**src/rtl/load_unit_pkg.sv**
```systemverilog
// load_unit_pkg: shared types for the load unit slice.
//   u64 / u3      - common data/address and lane-index types
//   msize_t       - memory access size (byte/half/word/double)
//   load_state_t  - load_unit FSM states
//   is_misaligned - natural-alignment check for a given size and byte offset
package load_unit_pkg;

  typedef logic [63:0] u64;
  typedef logic [2:0]  u3;

  typedef enum logic [1:0] {
    MSIZE1 = 2'd0,
    MSIZE2 = 2'd1,
    MSIZE4 = 2'd2,
    MSIZE8 = 2'd3
  } msize_t;

  typedef enum logic [2:0] {
    S_IDLE  = 3'd0,
    S_REQ   = 3'd1,
    S_WAIT  = 3'd2,
    S_DONE  = 3'd3,
    S_DRAIN = 3'd4
  } load_state_t;

  // An access is misaligned when any offset bit below its size is set.
  function automatic logic is_misaligned(input msize_t msize, input u3 offs);
    logic mis;
    case (msize)
      MSIZE1:  mis = 1'b0;
      MSIZE2:  mis = offs[0];
      MSIZE4:  mis = (offs[1:0] != 2'b00);
      MSIZE8:  mis = (offs != 3'b000);
      default: mis = 1'b0;
    endcase
    return mis;
  endfunction

endpackage

```
**src/rtl/load_unit_readdata.sv**
```systemverilog
// readdata: pick the addressed field out of a 64-bit aligned read beat and
// sign- or zero-extend it to 64 bits.
//   i_addr     - byte offset within the beat
//   i_msize    - access size
//   i_unsigned - zero-extend instead of sign-extend (ignored for MSIZE8)
//   i_data     - 64-bit aligned beat from the bus
//   o_data     - extended load value
module readdata
  import load_unit_pkg::*;
(
  input  u3      i_addr,
  input  msize_t i_msize,
  input  logic   i_unsigned,
  input  u64     i_data,
  output u64     o_data
);

  logic [7:0]  w_byte;
  logic [15:0] w_half;
  logic [31:0] w_word;

  // Field selection by lane and extension by size.
  always_comb begin
    w_byte = i_data[{i_addr, 3'b000} +: 8];
    w_half = i_data[{i_addr[2:1], 4'b0000} +: 16];
    w_word = i_data[{i_addr[2], 5'b00000} +: 32];
    case (i_msize)
      MSIZE1:  o_data = i_unsigned ? {56'd0, w_byte} : {{56{w_byte[7]}}, w_byte};
      MSIZE2:  o_data = i_unsigned ? {48'd0, w_half} : {{48{w_half[15]}}, w_half};
      MSIZE4:  o_data = i_unsigned ? {32'd0, w_word} : {{32{w_word[31]}}, w_word};
      MSIZE8:  o_data = i_data;
      default: o_data = 64'd0;
    endcase
  end

endmodule

```
**src/rtl/load_unit.sv**
```systemverilog
// load_unit: memory-stage load engine. Accepts one load, issues a single
// 64-bit aligned read on the dcache port, extracts/extends the result and
// holds it until the pipeline consumes it. A flush kills the load; a bus
// transaction already launched is still completed and its data swallowed.
//   clk, reset (async, active-high), flush
//   req_*   - load request from the pipeline (valid/ready, addr, size, unsigned)
//   dreq_*  - bus read request (valid, aligned addr, size)
//   dresp_* - bus response (addr_ok, data_ok, data)
//   resp_*  - registered result to the pipeline (valid/ready, data, misalign)
module load_unit
  import load_unit_pkg::*;
(
  input  logic   clk,
  input  logic   reset,
  input  logic   flush,
  input  logic   req_valid,
  output logic   req_ready,
  input  u64     req_addr,
  input  msize_t req_msize,
  input  logic   req_unsigned,
  output logic   dreq_valid,
  output u64     dreq_addr,
  output msize_t dreq_size,
  input  logic   dresp_addr_ok,
  input  logic   dresp_data_ok,
  input  u64     dresp_data,
  output logic   resp_valid,
  input  logic   resp_ready,
  output u64     resp_data,
  output logic   resp_misalign
);

  load_state_t r_state;
  load_state_t w_next;
  u3           r_lane;
  msize_t      r_msize;
  logic        r_unsigned;
  u64          r_dreq_addr;
  logic        r_killed;
  logic        r_resp_valid;
  u64          r_resp_data;
  logic        r_resp_misalign;
  logic        w_accept;
  logic        w_misalign;
  logic        w_kill;
  logic        w_capture;
  u64          w_ext;

  readdata u_readdata (
    .i_addr     (r_lane),
    .i_msize    (r_msize),
    .i_unsigned (r_unsigned),
    .i_data     (dresp_data),
    .o_data     (w_ext)
  );

  // State register.
  always_ff @(posedge clk or posedge reset) begin
    if (reset) r_state <= S_IDLE;
    else       r_state <= w_next;
  end

  // Next-state logic. A flush seen in REQ before addr_ok is remembered in
  // r_killed so the handshake can finish before the result is dropped.
  always_comb begin
    w_next = r_state;
    w_kill = flush | r_killed;
    case (r_state)
      S_IDLE: begin
        if (w_accept) w_next = w_misalign ? S_DONE : S_REQ;
        else          w_next = S_IDLE;
      end
      S_REQ: begin
        if (dresp_addr_ok) begin
          if (dresp_data_ok) w_next = w_kill ? S_IDLE : S_DONE;
          else               w_next = w_kill ? S_DRAIN : S_WAIT;
        end else begin
          w_next = S_REQ;
        end
      end
      S_WAIT: begin
        // Flush coinciding with data_ok has nothing left to drain.
        if (flush)              w_next = dresp_data_ok ? S_IDLE : S_DRAIN;
        else if (dresp_data_ok) w_next = S_DONE;
        else                    w_next = S_WAIT;
      end
      S_DONE: begin
        if (flush || resp_ready) w_next = S_IDLE;
        else                     w_next = S_DONE;
      end
      S_DRAIN: begin
        if (dresp_data_ok) w_next = S_IDLE;
        else               w_next = S_DRAIN;
      end
      default: w_next = S_IDLE;
    endcase
  end

  // Decoded outputs and handshake strobes.
  always_comb begin
    req_ready  = (r_state == S_IDLE) && !flush;
    w_accept   = req_valid && req_ready;
    w_misalign = is_misaligned(req_msize, req_addr[2:0]);
    dreq_valid = (r_state == S_REQ);
    dreq_addr  = r_dreq_addr;
    dreq_size  = MSIZE8;
    w_capture  = (w_next == S_DONE) && ((r_state == S_REQ) || (r_state == S_WAIT));
  end

  // Request latches, captured on acceptance.
  always_ff @(posedge clk or posedge reset) begin
    if (reset) begin
      r_lane      <= 3'd0;
      r_msize     <= MSIZE1;
      r_unsigned  <= 1'b0;
      r_dreq_addr <= 64'd0;
    end else if (w_accept) begin
      r_lane      <= req_addr[2:0];
      r_msize     <= req_msize;
      r_unsigned  <= req_unsigned;
      r_dreq_addr <= {req_addr[63:3], 3'b000};
    end
  end

  // Pending-flush flag, only meaningful while the request is on the bus.
  always_ff @(posedge clk or posedge reset) begin
    if (reset)                 r_killed <= 1'b0;
    else if (r_state == S_REQ) r_killed <= r_killed | flush;
    else                       r_killed <= 1'b0;
  end

  // Registered response; data/misalign cleared once the result is released.
  always_ff @(posedge clk or posedge reset) begin
    if (reset) begin
      r_resp_valid    <= 1'b0;
      r_resp_data     <= 64'd0;
      r_resp_misalign <= 1'b0;
    end else begin
      r_resp_valid <= (w_next == S_DONE);
      if (w_accept && w_misalign) begin
        r_resp_data     <= 64'd0;
        r_resp_misalign <= 1'b1;
      end else if (w_capture) begin
        r_resp_data     <= w_ext;
        r_resp_misalign <= 1'b0;
      end else if ((r_state == S_DONE) && (w_next == S_IDLE)) begin
        r_resp_data     <= 64'd0;
        r_resp_misalign <= 1'b0;
      end
    end
  end

  assign resp_valid    = r_resp_valid;
  assign resp_data     = r_resp_data;
  assign resp_misalign = r_resp_misalign;

endmodule

```
**config.mk**
```make
export PLATFORM = asap7
export DESIGN_NAME = load_unit
export DESIGN_NICKNAME = d
export VERILOG_FILES = /design/src/rtl/load_unit_pkg.sv /design/src/rtl/load_unit_readdata.sv /design/src/rtl/load_unit.sv
export SDC_FILE = /design/constraint.sdc
export NUM_CORES = 1
export LEC_CHECK = 0
export BUFFER_PORTS_ARGS = -buffer_cell BUFx3_ASAP7_75t_R
export CAP_MARGIN = 15
export CORE_AREA = 0.5 0.5 15 15.2
export CORNER = WC
export DETAILED_ROUTE_END_ITERATION = 10
export DIE_AREA = 0 0 15.5 15.7
export HOLD_SLACK_MARGIN = 6.0
export PLACE_DENSITY = 0.94
export SYNTH_ARGS = -nofsm -noshare
export SYNTH_HDL_FRONTEND = slang
export SYNTH_SLANG_ARGS = --single-unit
```
**constraint.sdc**
```tcl
# times in ps, capacitances in fF
create_clock -name clk -period 2040 [get_ports clk]
set_input_delay 102 -clock clk [delete_from_list [all_inputs] [get_ports clk]]
set_output_delay 102 -clock clk [all_outputs]
set_load 2 [all_outputs]
```
**asap7_excerpts/config.mk**
```make
# From asap7/config.mk (excerpt)
# A value set with ?= is a default, which the design's own settings replace.
export DONT_USE_CELLS          = *x1p*_ASAP7* *xp*_ASAP7*
export DONT_USE_CELLS          += SDF* ICG*
export PLACE_DENSITY ?= 0.60
export MIN_ROUTING_LAYER       ?= M2
export MIN_CLK_ROUTING_LAYER   ?= M4
export MAX_ROUTING_LAYER       ?= M7
```
**asap7_excerpts/tech.lef**
```lef
# From asap7/lef/asap7_tech_1x_201209.lef (excerpt)
LAYER M1
  TYPE ROUTING ;
  DIRECTION VERTICAL ;
  PITCH 0.036 ;
  WIDTH 0.018 ;
END M1
LAYER M2
  TYPE ROUTING ;
  DIRECTION HORIZONTAL ;
  WIDTH 0.018 ;
  PITCH 0.045 0.036 ;
END M2
LAYER M3
  TYPE ROUTING ;
  DIRECTION VERTICAL ;
  PITCH 0.036 ;
  WIDTH 0.018 ;
END M3
LAYER M4
  TYPE ROUTING ;
  DIRECTION HORIZONTAL ;
  PITCH 0.048 ;
  WIDTH 0.024 ;
END M4
LAYER M5
  TYPE ROUTING ;
  DIRECTION VERTICAL ;
  PITCH 0.048 ;
  WIDTH 0.024 ;
END M5
LAYER M6
  TYPE ROUTING ;
  DIRECTION HORIZONTAL ;
  PITCH 0.064 ;
  WIDTH 0.032 ;
END M6
LAYER M7
  TYPE ROUTING ;
  DIRECTION VERTICAL ;
  PITCH 0.064 ;
  WIDTH 0.032 ;
  TYPE ROUTING ;
  DIRECTION VERTICAL ;
END M7
# From asap7/lef/asap7sc7p5t_28_R_1x_220121a.lef (excerpt)
SITE asap7sc7p5t
  CLASS CORE ;
  SIZE 0.054 BY 0.270 ;
END asap7sc7p5t
```
**asap7_excerpts/setRC.tcl**
```tcl
# From asap7/setRC.tcl (excerpt)
# kohm/um and fF/um, for estimates until the routed wires are extracted.
set_layer_rc -layer M2 -resistance 4.62311E-02 -capacitance 1.84542E-01
set_layer_rc -layer M3 -resistance 3.63251E-02 -capacitance 1.53955E-01
set_layer_rc -layer M4 -resistance 2.03083E-02 -capacitance 1.89434E-01
set_layer_rc -layer M5 -resistance 1.93005E-02 -capacitance 1.71593E-01
set_layer_rc -layer M6 -resistance 1.18619E-02 -capacitance 1.76146E-01
set_layer_rc -layer M7 -resistance 1.25311E-02 -capacitance 1.47030E-01
set_wire_rc -signal -resistance 3.23151E-02 -capacitance 1.73323E-01
set_wire_rc -clock -resistance 5.13971E-02 -capacitance 1.44549E-01
```
**asap7_excerpts/cells.lib**
```liberty
/* Parts of the Liberty data used for synthesis and timing (excerpt, values as in the source).
   Cells: for some kinds of gate, the type with the most total area after synthesis (run 1). Some
   cells of the worst setup path after synthesis (run 1) are included. Some of that path's arcs have
   their delay table, in full. The other tables are samples, cut to their first index points. All
   files have the units and conditions of the first. Everything else is left out. */
/* asap7/lib/NLDM/asap7sc7p5t_AO_RVT_SS_nldm_211120.lib.gz */
library (asap7sc7p5t_AO_RVT_SS_nldm_211120) {
  delay_model : table_lookup;
  capacitive_load_unit (1,ff);
  leakage_power_unit : "1pW";
  time_unit : "1ps";
  voltage_unit : "1V";
  nom_temperature : 100;
  nom_voltage : 0.63;
  operating_conditions (PVT_0P63V_100C) {
    process : 1;
    temperature : 100;
    voltage : 0.63;
  }
  lu_table_template (delay_template_7x7_x1) {
    variable_1 : input_net_transition;
    variable_2 : total_output_net_capacitance;
  }
  cell (AOI21x1_ASAP7_75t_R) {
    area : 0.11664;
    pin (Y) {
      direction : output;
      function : "(!A1 * !B) + (!A2 * !B)";
      max_capacitance : 23.04;
      timing () {
        related_pin : "A1";
        timing_sense : negative_unate;
        timing_type : combinational;
        cell_rise (delay_template_7x7_x1) {
          index_1 ("5, 10, 20, 40, 80, 160, 320");
          index_2 ("0.36, 0.72, 1.44, 2.88, 5.76, 11.52, 23.04");
          values ( \
            "12.0445, 14.5027, 19.2358, 28.4941, 46.7844, 83.2488, 156.093", \
            "13.2334, 15.7095, 20.5111, 29.8034, 48.1686, 84.6802, 157.545", \
            "15.4834, 18.0804, 22.9073, 32.2839, 50.7573, 87.3244, 160.186", \
            "18.338, 21.5428, 27.2015, 37.0366, 55.6323, 92.2663, 165.26", \
            "22.2582, 26.2221, 33.3225, 45.2268, 65.6688, 102.351, 175.213", \
            "27.0795, 32.3916, 41.392, 56.5063, 81.243, 122.279, 195.439", \
            "33.5849, 40.2557, 51.9397, 71.538, 102.862, 152.812, 235.795" \
          );
        }
      }
    }
    pin (A1) {
      direction : input;
      capacitance : 1.02945;
    }
    pin (A2) {
      direction : input;
      capacitance : 0.885352;
    }
    pin (B) {
      direction : input;
      capacitance : 1.06635;
    }
  }
}
/* asap7/lib/NLDM/asap7sc7p5t_INVBUF_RVT_SS_nldm_220122.lib.gz */
library (asap7sc7p5t_INVBUF_RVT_SS_nldm_211120) {
  lu_table_template (delay_template_7x7_x1) {
    variable_1 : input_net_transition;
    variable_2 : total_output_net_capacitance;
  }
  cell (BUFx6f_ASAP7_75t_R) {
    area : 0.1458;
    pin (Y) {
      direction : output;
      function : "A";
      max_capacitance : 184.32;
      timing () {
        related_pin : "A";
        timing_sense : positive_unate;
        timing_type : combinational;
        cell_fall (delay_template_7x7_x1) {
          index_1 ("5, 10, 20, 40, 80, 160, 320");
          index_2 ("2.88, 5.76, 11.52, 23.04, 46.08, 92.16, 184.32");
          values ( \
            "23.4347, 26.8166, 32.4494, 42.4492, 61.4884, 99.0754, 174.014", \
            "25.3251, 28.6431, 34.2268, 44.2316, 63.2571, 100.827, 175.808", \
            "28.8082, 32.1925, 37.8381, 47.8333, 66.8814, 104.484, 179.415", \
            "35.6888, 39.0962, 44.7122, 54.6717, 73.7153, 111.175, 186.126", \
            "45.8207, 49.4843, 55.4354, 65.6246, 84.6795, 122.125, 197.015", \
            "59.1864, 63.2342, 69.599, 80.1976, 99.4632, 136.81, 211.456", \
            "76.2117, 80.7925, 87.8708, 99.0524, 118.571, 156.154, 230.7" \
          );
        }
      }
    }
    pin (A) {
      direction : input;
      capacitance : 1.11924;
    }
  }
}
/* asap7/lib/NLDM/asap7sc7p5t_OA_RVT_SS_nldm_211120.lib.gz */
library (asap7sc7p5t_OA_RVT_SS_nldm_211120) {
  power_lut_template (power_template_7x7_x1) {
    variable_1 : input_transition_time;
    variable_2 : total_output_net_capacitance;
  }
  cell (OA21x2_ASAP7_75t_R) {
    area : 0.10206;
    leakage_power () {
      value : 2495.68;
    }
    pin (Y) {
      direction : output;
      function : "(A1 * B) + (A2 * B)";
      max_capacitance : 92.16;
      internal_power () {
        related_pin : "B";
        when : "(!A1 * A2)";
        rise_power (power_template_7x7_x1) {
          index_1 ("5, 10");
          index_2 ("1.44, 2.88, 5.76");
          values ( \
            "0.137654, 0.143701, 0.149335", \
            "0.135728, 0.141562, 0.147293" \
          );
        }
      }
    }
    pin (A1) {
      direction : input;
      capacitance : 0.513005;
    }
    pin (A2) {
      direction : input;
      capacitance : 0.542924;
    }
    pin (B) {
      direction : input;
      capacitance : 0.531608;
    }
  }
}
/* asap7/lib/NLDM/asap7sc7p5t_SEQ_RVT_SS_nldm_220123.lib */
library (asap7sc7p5t_SEQ_RVT_SS_nldm_220123) {
  lu_table_template (delay_template_7x7) {
    variable_1 : input_net_transition;
    variable_2 : total_output_net_capacitance;
  }
  power_lut_template (passive_power_template_7x1) {
    variable_1 : input_transition_time;
  }
  cell (DFFASRHQNx1_ASAP7_75t_R) {
    area : 0.37908;
    leakage_power () {
      value : 4004.39;
    }
    pin (QN) {
      direction : output;
      function : "IQN";
      max_capacitance : 46.08;
      timing () {
        related_pin : "CLK";
        timing_sense : non_unate;
        timing_type : rising_edge;
        cell_fall (delay_template_7x7) {
          index_1 ("5, 10, 20, 40, 80, 160, 320");
          index_2 ("0.72, 1.44, 2.88, 5.76, 11.52, 23.04, 46.08");
          values ( \
            "80.3453, 89.6984, 103.894, 124.444, 157.11, 215.258, 327.35", \
            "82.1774, 91.5516, 105.75, 126.286, 158.988, 217.08, 329.112", \
            "85.879, 95.2297, 109.433, 129.978, 162.66, 220.817, 332.963", \
            "92.7843, 102.134, 116.347, 136.878, 169.595, 227.733, 339.94", \
            "103.8, 113.186, 127.4, 147.952, 180.674, 238.76, 350.848", \
            "119.48, 128.851, 143.06, 163.615, 196.357, 254.443, 366.515", \
            "141.763, 151.05, 165.217, 185.76, 218.484, 276.574, 388.898" \
          );
        }
      }
    }
    pin (CLK) {
      direction : input;
      capacitance : 0.433982;
      internal_power () {
        when : "(!D * !RESETN * !SETN * !QN)";
        rise_power (passive_power_template_7x1) {
          index_1 ("5, 10");
          values ( \
            "0.212268, 0.210696" \
          );
        }
      }
    }
    pin (D) {
      direction : input;
      capacitance : 0.527811;
    }
    pin (RESETN) {
      direction : input;
      capacitance : 0.704025;
    }
    pin (SETN) {
      direction : input;
      capacitance : 1.02641;
    }
    ff (IQN,IQNN) {
      clear : "!SETN";
      clocked_on : "CLK";
      next_state : "!D";
      preset : "!RESETN";
    }
  }
}
/* asap7/lib/NLDM/asap7sc7p5t_SIMPLE_RVT_SS_nldm_211120.lib.gz */
library (asap7sc7p5t_SIMPLE_RVT_SS_nldm_211120) {
  cell (OR2x2_ASAP7_75t_R) {
    area : 0.08748;
    leakage_power () {
      value : 1874.86;
    }
    pin (Y) {
      direction : output;
      function : "(A) + (B)";
      max_capacitance : 92.16;
    }
    pin (A) {
      direction : input;
      capacitance : 0.473034;
    }
    pin (B) {
      direction : input;
      capacitance : 0.486821;
    }
  }
}
```
# Cells and area after synthesis (run 1), for the excerpt's cell types
[synth_cell_usage]
columns = ["lib_cell", "n", "area_um2"]
rows = [
  ["DFFASRHQNx1", 137, 51.934],
  ["OA21x2", 79, 8.063],
  ["OR2x2", 76, 6.648],
  ["AOI21x1", 19, 2.216],
  ["BUFx6f", 7, 1.021],
  ["other types (32)", 495, 42.676],
  ["all cells", 813, 112.558],
]

# Worst setup path after synthesis (run 1), arc by arc
# OpenSTA, ideal clock, no wires.
[synth_path_start]
path_kind = "reg2reg"
launch_clock_arrival_ps = 0.0
[synth_path_arcs]
columns = ["lib_cell", "pins", "edges", "in_slew_ps", "fanout", "load_fF", "cell_delay_ps", "t_out_ps"]
rows = [
  ["DFFASRHQNx1", "CLK->QN", "rise->fall", 0.0, 6, 4.37, 112.7, 112.7],
  ["BUFx6f", "A->Y", "fall->fall", 74.0, 10, 5.13, 47.1, 159.8],
  ["OA21x2", "A1->Y", "fall->fall", 18.6, 3, 1.48, 39.7, 199.6],
  ["AO221x1", "B1->Y", "fall->fall", 18.1, 3, 2.49, 56.4, 256.0],
  ["OR3x2", "C->Y", "fall->fall", 36.4, 9, 3.98, 70.7, 326.6],
  ["AOI21x1", "A1->Y", "fall->rise", 36.2, 5, 4.25, 44.9, 371.6],
  ["BUFx6f", "A->Y", "rise->rise", 74.9, 10, 4.44, 42.9, 414.5],
  ["AO221x2", "C->Y", "rise->rise", 19.2, 1, 0.53, 30.8, 445.2],
]
[synth_capture]
arrival_time_ps = 445.2
t_required_ps = 2004.6
setup_slack_ps = 1559.4

==> flow_summary.toml, run 1 <==
[worst_setup_path]
cp_top_family = "buffers and inverters"
crit_path_end_kind = "flop"
worstSetupStartpointType = "flop"
cp.required_ps = 2131
path_buf_inv = 3
slowest_delay_ps = 152
critPathArrivalTime_ps = 840
crit_fanout = 48
cp_slowest_cell = "INVx2"
cp_cell_sequence = "BUFx2, INVx2, AOI21x1, AO221x1, OR3x2, AOI21x1, BUFx2, AO221x2"
worstSetupPathType = "reg -> reg"

[placed_design]
routabilityCongestion = 0.607
dp_cells = 1273
dp_hpwl_um = 2110
post_dp_cell_area_um2 = 140
port_buffers = 266

[route]
drt-m2-wl_um = 873
route.top_layer_used = "M7"
drt-total-wl_um = 3050
wl_m3_um = 1540
num_vias = 9830
drc = 0
wl_m4_um = 407
drt-initial-drc-count = 224
dr.pass1.iters = 4
routedWlPerCell_um = 2.22
vias_per_cell = 7.17
ant_nets = 0

[sta]
setup_tns_ps = 0
period_share = 0.367
hold_viol_final = 0
min_period_ps = 749
max_slew_margin = 0.101
holdWs_ps = 13.0
timing.fmax_mhz = 1340
worstMarginPinSlew_ps = 288
setup_viol = 0
finalClockSkew_ps = 9.15
slew_viol_final = 0
rsz0062_at_grt = "no"

[layout]
stdcell_area_um2 = 152
n_fill_cell = 929
diodes = 0
final_layout_size_suffix_gt1_frac = 0.511
final_nets = 1388
final_cells = 1371
area_growth_pct = 35.2

[yosys]
yosysSeqAreaShare = 0.461
synth_top_area_share = 0.461
syn_inst = 813
synthTopCellsByCount = "INVx1, DFFASRHQNx1, OA21x2, OR2x2, AO21x1"
mappedNetlistArea_um2 = 113
avgSynthCellArea_um2 = 0.138
ys_seq_elements = 137
synth_area_leaders = "DFFASRHQNx1, OA21x2, OR2x2"
synth_most_common_cell = "INVx1"
async_flop_share = 1.00
synth.largest_area_cell = "DFFASRHQNx1"
synth_warnings = 1
yosysUniqueCellTypes = 37
ys.flop_type = "DFFASRHQNx1"

[die]
die_y_um = 15.7
core_um2 = 210
rows = 54
die_area_um2 = 243
initial_utilization = 0.535
die_x_um = 15.5
io_pins = 272

[grt]
track_usage = 0.141
grt_max_degree = 71
grt_first_pass_wirelength_um = 4380
overflow = 0
grt_pass1_vias = 8639

[job]
max-cap-violations = 0

[cts]
root_buffer = "BUFx4"
cts_resized = 0
cts_tree = "built"
clock_latency_ps = 126
cts_hold_buf = 13
htree_levels = 4
cts.sinks = 137
clk_pin_slew_ps = 26
cts_post_setup_buffers_inserted = 0
cts.path.max_buffers = 2
numCtsBuffers = 17

[power_and_ir_drop]
ir_drop_v = 0.000838
power_uw = 420
powerDensity_nw_per_um2 = 2760
p_leak_nw = 1650

[status]
outcome = "completed"

[min_path]
hold_path_class = "in -> reg"
==> per-stage QoR <==
stage	util	worst slack, ps
6_report	0.724	1291
5_1_grt	0.724	1276
4_1_cts	0.706	1314
3_5_place_dp	0.668	1320
3_3_place_gp	0.668	1331
2_1_floorplan	-	1285
==> area by class of cell <==
type                    instances  area (µm²)  share of cell area
repair buffers                343        28.9               0.190
well taps                     108        3.15              0.0207
tie cells                     142        6.21              0.0408
clock buffers                  18        3.57              0.0235
multi-input cells             459        48.3               0.318
clock inverters                14        3.37              0.0221
flip-flops and latches        137        51.9               0.341
inverters                     150        6.68              0.0439
==> flip-flops by register name (all words and copies together) (netlist names) <==
| name | cells |
|---|---|
| dreq_addr | 61 |
| resp_data | 64 |
| r_unsigned | 1 |
| r_lane | 3 |
| r_state | 3 |
| resp_valid | 1 |
| r_killed | 1 |
| r_msize | 2 |
| resp_misalign | 1 |
==> layout by cell type, fill, tap and decap left out, types with 18 or more instances in the layout <==
cell type	instances
BUFx3	267
INVx1	147
TIEHIx1	139
DFFASRHQNx1	137
OA21x2	79
OR2x2	76
BUFx2	75
AO21x1	72
AND2x2	44
AO221x2	30
AND3x1	21
AOI21x1	19
OA211x2	18
==> worst paths after layout <==
check                                          startpoint                         to  slack [ps]  cells after the start
min in group asynchronous                           reset  dreq_addr[53]$_DFFE_PP0P_          14                      2
worst max register to register      r_lane[2]$_DFFE_PP0P_  resp_data[52]$_DFFE_PP0P_        1291                      8
worst min register to register  resp_data[11]$_DFFE_PP0P_  resp_data[11]$_DFFE_PP0P_          84                      1
worst max-delay path                r_lane[2]$_DFFE_PP0P_  resp_data[52]$_DFFE_PP0P_        1291                      8
worst min-delay path                          req_addr[1]      r_lane[1]$_DFFE_PP0P_          13                      2
max in group asynchronous                           reset  resp_data[44]$_DFFE_PP0P_        1755                      3
==> cell families after synthesis <==
group / after synthesis / share of synthesized area
and+or+nand+nor: 171 / 0.135
buffers and inverters: 215 / 0.108
DFF: 137 / 0.461
other: 2 / 0.000777
AOI/OAI and AO/OA: 288 / 0.295
==> layer usage <==
layer,track usage,up-vias
M1,-,3455
M2,0.298,5074
M3,0.286,1013
M4,0.0493,278
M5,0.0634,8
M6,0,2
M7,0,-
==> worst reg2reg max path, delay by kind of cell, from the launching register on <==
kind	cells	stage delay, ps
AOI/OAI and AO/OA	4	220
buffers and inverters	3	334
DFF	1	85
and+or+nand+nor	1	75
==> power by group <==
part	switching, mW	leakage [nW]	internal, mW
logic	0.112	1230	0.125
clock network	0.0318	105	0.0332
registers	0.0127	314	0.104
Power figures use the tool's default switching activity.
==> run 2, diff against run 1 <==
- CORE_AREA: 0.5 0.5 15 15.2 -> 0.5 0.5 16 16.2
- DIE_AREA: 0 0 15.5 15.7 -> 0 0 16.5 16.7
- PLACE_DENSITY: 0.94 -> 0.88
- clock period: 2040 -> 680 ps (I/O delays scaled with it)
==> flow_summary.toml, run 2 (synthesized netlist as in run 1, its figures left out) <==
[sta]
setup_ws_ps = 15.2
setup_viol = 0
rsz0062_at_grt = "no"
hold_viol_final = 0
timing.fmax_mhz = 1500
min_period_ps = 665
slew_viol_final = 0
finalClockSkew_ps = 9.26
period_share = 0.978
worstMarginPinSlew_ps = 261
setup_tns_ps = 0
holdWs_ps = 7.80
max_slew_margin = 0.184

[layout]
area_growth_pct = 54.3
final_layout_size_suffix_gt1_frac = 0.605
final_nets = 1686
diodes = 0
n_fill_cell = 933
layout_common_cells = "BUFx2, BUFx3, INVx1, TIEHIx1, DFFASRHQNx1"
stdcell_area_um2 = 174
largest_reg_flops = 64
final_common_cell = "BUFx2"

[cts]
numCtsBuffers = 17
cts_post_setup_buffers_inserted = 0
cts.path.max_buffers = 2
cts_tree = "built"
htree_levels = 4
cts_hold_buf = 264
cts.sinks = 137
clock_latency_ps = 127
clk_pin_slew_ps = 28
root_buffer = "BUFx4"
cts_resized = 0

[worst_setup_path]
ff2ff_setup_slack_ps = 15
cp.required_ps = 773
worst_r2r_path_depth = 9
crit_fanout = 32
worstSetupPathType = "reg -> reg"
worstSetupStartpointType = "flop"
critPathArrivalTime_ps = 758
crit_path_end_kind = "flop"

[die]
initial_utilization = 0.465
rows = 58
io_pins = 272
core_um2 = 242
die_y_um = 16.7
die_area_um2 = 276
die_x_um = 16.5

[route]
vias_per_cell = 6.86
drc = 0
ant_nets = 0
num_vias = 11500
drt-initial-drc-count = 353
routedWlPerCell_um = 2.18
drt-total-wl_um = 3660
dr.pass1.iters = 4

[power_and_ir_drop]
powerDensity_nw_per_um2 = 7790
ir_drop_v = 0.00310
p_leak_nw = 1950

[job]
max-cap-violations = 0

[min_path]
holdPathStages = 4
hold_path_class = "in -> reg"

[placed_design]
post_dp_cell_area_um2 = 141
dp_hpwl_um = 2160
routabilityCongestion = 0.658
port_buffers = 266
pre_cts_ws_ps = 76.3

[grt]
grt_max_degree = 76
track_usage = 0.148
overflow = 0
grt_first_pass_wirelength_um = 5140
grt_pass1_vias = 10200

[status]
outcome = "completed"
[run 2: changes by cell type in the layout (fill, tap and decap cells not counted)]
cell / before / now
CKINVDCx10: 1 / 0
BUFx6f: 0 / 1
BUFx2: 75 / 371
CKINVDCx5p33: 3 / 2
INVx4: 2 / 0
INVx3: 0 / 1
BUFx10: 17 / 16
INVx8: 1 / 2
BUFx5: 1 / 0
INVx5: 2 / 3
BUFx3: 267 / 269
INVx6: 3 / 5
[run 2: power breakdown]
group          switching (mW)  total (mW)  leakage, nW  internal (mW)
Sequential             0.0425       0.354          314          0.311
Combinational           0.366       0.807         1530          0.440
Clock                  0.0959       0.191          102         0.0953
[run 2: final timing paths]
kind / end / start
max: resp_data[37]$_DFFE_PP0P_ / r_lane[2]$_DFFE_PP0P_
min: resp_data[50]$_DFFE_PP0P_ / dresp_data[50]
max reg2reg: resp_data[37]$_DFFE_PP0P_ / r_lane[2]$_DFFE_PP0P_
min reg2reg: resp_data[12]$_DFFE_PP0P_ / resp_data[12]$_DFFE_PP0P_
max in group asynchronous: resp_data[21]$_DFFE_PP0P_ / reset
min in group asynchronous: dreq_addr[28]$_DFFE_PP0P_ / reset
[run 2: metal layers]
layer	global-route usage	wire (µm)
M2	0.306	1020
M3	0.320	1890
M4	0.0395	477
M5	0.0591	263
M6	0	1
M7	0	0
[run 2: stage by stage]
| step | cells | total power, mW | utilization |
|---|---|---|---|
| 2_1_floorplan | 953 | 0.870 | - |
| 3_3_place_gp | 1286 | 1.04 | 0.583 |
| 3_5_place_dp | 1286 | 1.05 | 0.583 |
| 6_report | 1677 | 1.35 | 0.718 |
| 4_1_cts | 1582 | 1.32 | 0.690 |
| 5_1_grt | 1677 | 1.39 | 0.718 |
[run 2: worst max-delay path, cell delays in order, from the launching register on]
cell and delay (ps):
DFFASRHQNx1 142, BUFx2 71, NAND2x1 23, OA21x2 33, AO221x1 60, OR3x2 76
AOI21x1 22, BUFx2 96, AO221x2 69, BUFx2 28
[run 2: final cells by class]
cell class	count	area [µm²]	share of cell area
well taps	116	3.38	0.0195
repair buffers	641	50.7	0.292
flip-flops and latches	137	51.9	0.299
inverters	150	6.69	0.0385
tie cells	142	6.21	0.0358
multi-input cells	459	48.3	0.278
clock buffers	17	3.37	0.0194
clock inverters	15	3.06	0.0176
==> run 3, diff against run 2 <==
==> constraint.sdc (replaced) <==
# times in ps, capacitances in fF
create_clock -name clk -period 680 [get_ports clk]
set_input_delay 68 -clock clk [delete_from_list [all_inputs] [get_ports clk]]
set_output_delay 68 -clock clk [all_outputs]
set_load 2 [all_outputs]
==> flow_summary.toml, run 3 (synthesized netlist as in run 1, its figures left out) <==
[grt]
track_usage = 0.143
grt_pass1_vias = 9783
grt_max_degree = 77
overflow = 0
grt_first_pass_wirelength_um = 4970

[layout]
area_growth_pct = 44.4
largest_reg_flops = 64
final_common_cell = "BUFx3"
final_nets = 1528
final_layout_size_suffix_gt1_frac = 0.560
diodes = 0
layout_common_cells = "BUFx3, BUFx2, INVx1, TIEHIx1, DFFASRHQNx1"

[cts]
numCtsBuffers = 17
htree_levels = 4
cts.sinks = 137
cts_tree = "built"
root_buffer = "BUFx4"
cts.path.max_buffers = 2
clk_pin_slew_ps = 25
clock_latency_ps = 125
cts_post_setup_buffers_inserted = 0

[power_and_ir_drop]
powerDensity_nw_per_um2 = 7800
power.switching_uw = 478
p_leak_nw = 1780
ir_drop_v = 0.00283
p_comb_frac = 0.571
swShare = 0.377
power_frac_seq = 0.280
power.internal_uw = 788
clock_power_share = 0.150

[placed_design]
dp_hpwl_um = 2210
pre_cts_ws_ps = 83.3
routabilityCongestion = 0.677
port_buffers = 266

[sta]
setup_tns_ps = 0
finalClockSkew_ps = 8.56
max_slew_margin = 0.140
worstMarginPinSlew_ps = 275
hold_viol_final = 0
setup_viol = 0
slew_viol_final = 0
rsz0062_at_grt = "no"
setup_ws_ps = 64.6
timing.fmax_mhz = 1620
period_share = 0.905
holdWs_ps = 3.21
min_period_ps = 615

[die]
die_area_um2 = 276
die_x_um = 16.5
die_y_um = 16.7
rows = 58
initial_utilization = 0.465
io_pins = 272
core_um2 = 242

[worst_setup_path]
worstSetupStartpointType = "flop"
crit_top_cell = "AOI21x1"
path_buf_inv = 2
cp.required_ps = 771
crit_fanout = 32
worstSetupPathType = "reg -> reg"
critPathArrivalTime_ps = 706
cp_cell_sequence = "INVx2, AOI21x1, AO221x1, OR3x2, AOI21x1, BUFx2, AO221x2"
slowest_delay_ps = 143
cp_top_family = "compound AO/OA/AOI/OAI gates"
cp_slowest_cell = "DFFASRHQNx1"
crit_path_end_kind = "flop"

[route]
vias_per_cell = 7.06
drt-initial-drc-count = 299
dr.pass1.iters = 6
num_vias = 10700
routedWlPerCell_um = 2.22
drt-total-wl_um = 3370
drc = 0
ant_nets = 0

[min_path]
hold_path_class = "in -> async"

[job]
max-cap-violations = 0

[status]
outcome = "completed"
==> run 3: cell count changes in the layout (fill, tap and decap cells not counted), sizes merged <==
cell     delta
BUF       -158
CKINVDC     +2
INV         -2
==> run 3: worst register-to-register path, stage delays in order, from the launching register on <==
cell	delay, ps
DFFASRHQNx1	143
INVx2	78
AOI21x1	33
AO221x1	63
OR3x2	75
AOI21x1	22
BUFx2	95
AO221x2	74
==> run 3: through the flow <==
stage / std cells / utilization / instance area (µm²) / power, mW
2_1_floorplan: 953 / - / 119 / 0.870
3_3_place_gp: 1286 / 0.583 / 141 / 1.04
4_1_cts: 1501 / 0.667 / 161 / 1.25
6_report: 1519 / 0.672 / 163 / 1.27
3_5_place_dp: 1286 / 0.583 / 141 / 1.05
5_1_grt: 1519 / 0.672 / 163 / 1.30
==> run 3: final timing paths <==
path,startpoint,end,slack (ps),cells past startpoint
setup / recovery,r_lane[2]$_DFFE_PP0P_,resp_data[60]$_DFFE_PP0P_,65,7
hold / removal,reset,resp_data[10]$_DFFE_PP0P_,3,3
setup reg to reg,r_lane[2]$_DFFE_PP0P_,resp_data[60]$_DFFE_PP0P_,65,7
hold reg to reg,resp_data[13]$_DFFE_PP0P_,resp_data[13]$_DFFE_PP0P_,85,1
max in group asynchronous,reset,dreq_addr[46]$_DFFE_PP0P_,453,4
min in group clk,dresp_data[21],resp_data[21]$_DFFE_PP0P_,10,4
==> run 3: power by group through the flow <==
stage               registers [mW]  clock network (mW)  logic [mW]
global placement             0.355                   0       0.684
global route                 0.359               0.197       0.748
finish                       0.355               0.190       0.724
CTS                          0.352               0.190       0.709
detailed placement           0.357                   0       0.692
floorplan                    0.344                   0       0.526
==> run 3: timing repair <==
item,CTS,global route
endpoints found under the hold margin,190,18
hold buffers,183,18
gates resized for setup,0,0
==> run 3: final cells by class <==
| type | instances | area, µm² |
|---|---|---|
| fillers | 1025 | 79.3 |
| flip-flops and latches | 137 | 51.9 |
| multi-input cells | 459 | 48.3 |
| repair buffers | 483 | 39.2 |
| inverters | 150 | 6.69 |
| tie cells | 142 | 6.21 |
| clock inverters | 15 | 3.46 |
| well taps | 116 | 3.38 |
| clock buffers | 17 | 3.37 |
==> run 3: routing by layer <==
| metal | routed length, µm | global-route usage | vias to the layer above |
|---|---|---|---|
| M1 | - | - | 3735 |
| M2 | 923 | 0.302 | 5511 |
| M3 | 1720 | 0.306 | 1208 |
| M4 | 481 | 0.0350 | 273 |
| M5 | 241 | 0.0579 | 2 |
| M6 | 0 | 0 | 0 |
| M7 | 0 | 0 | - |
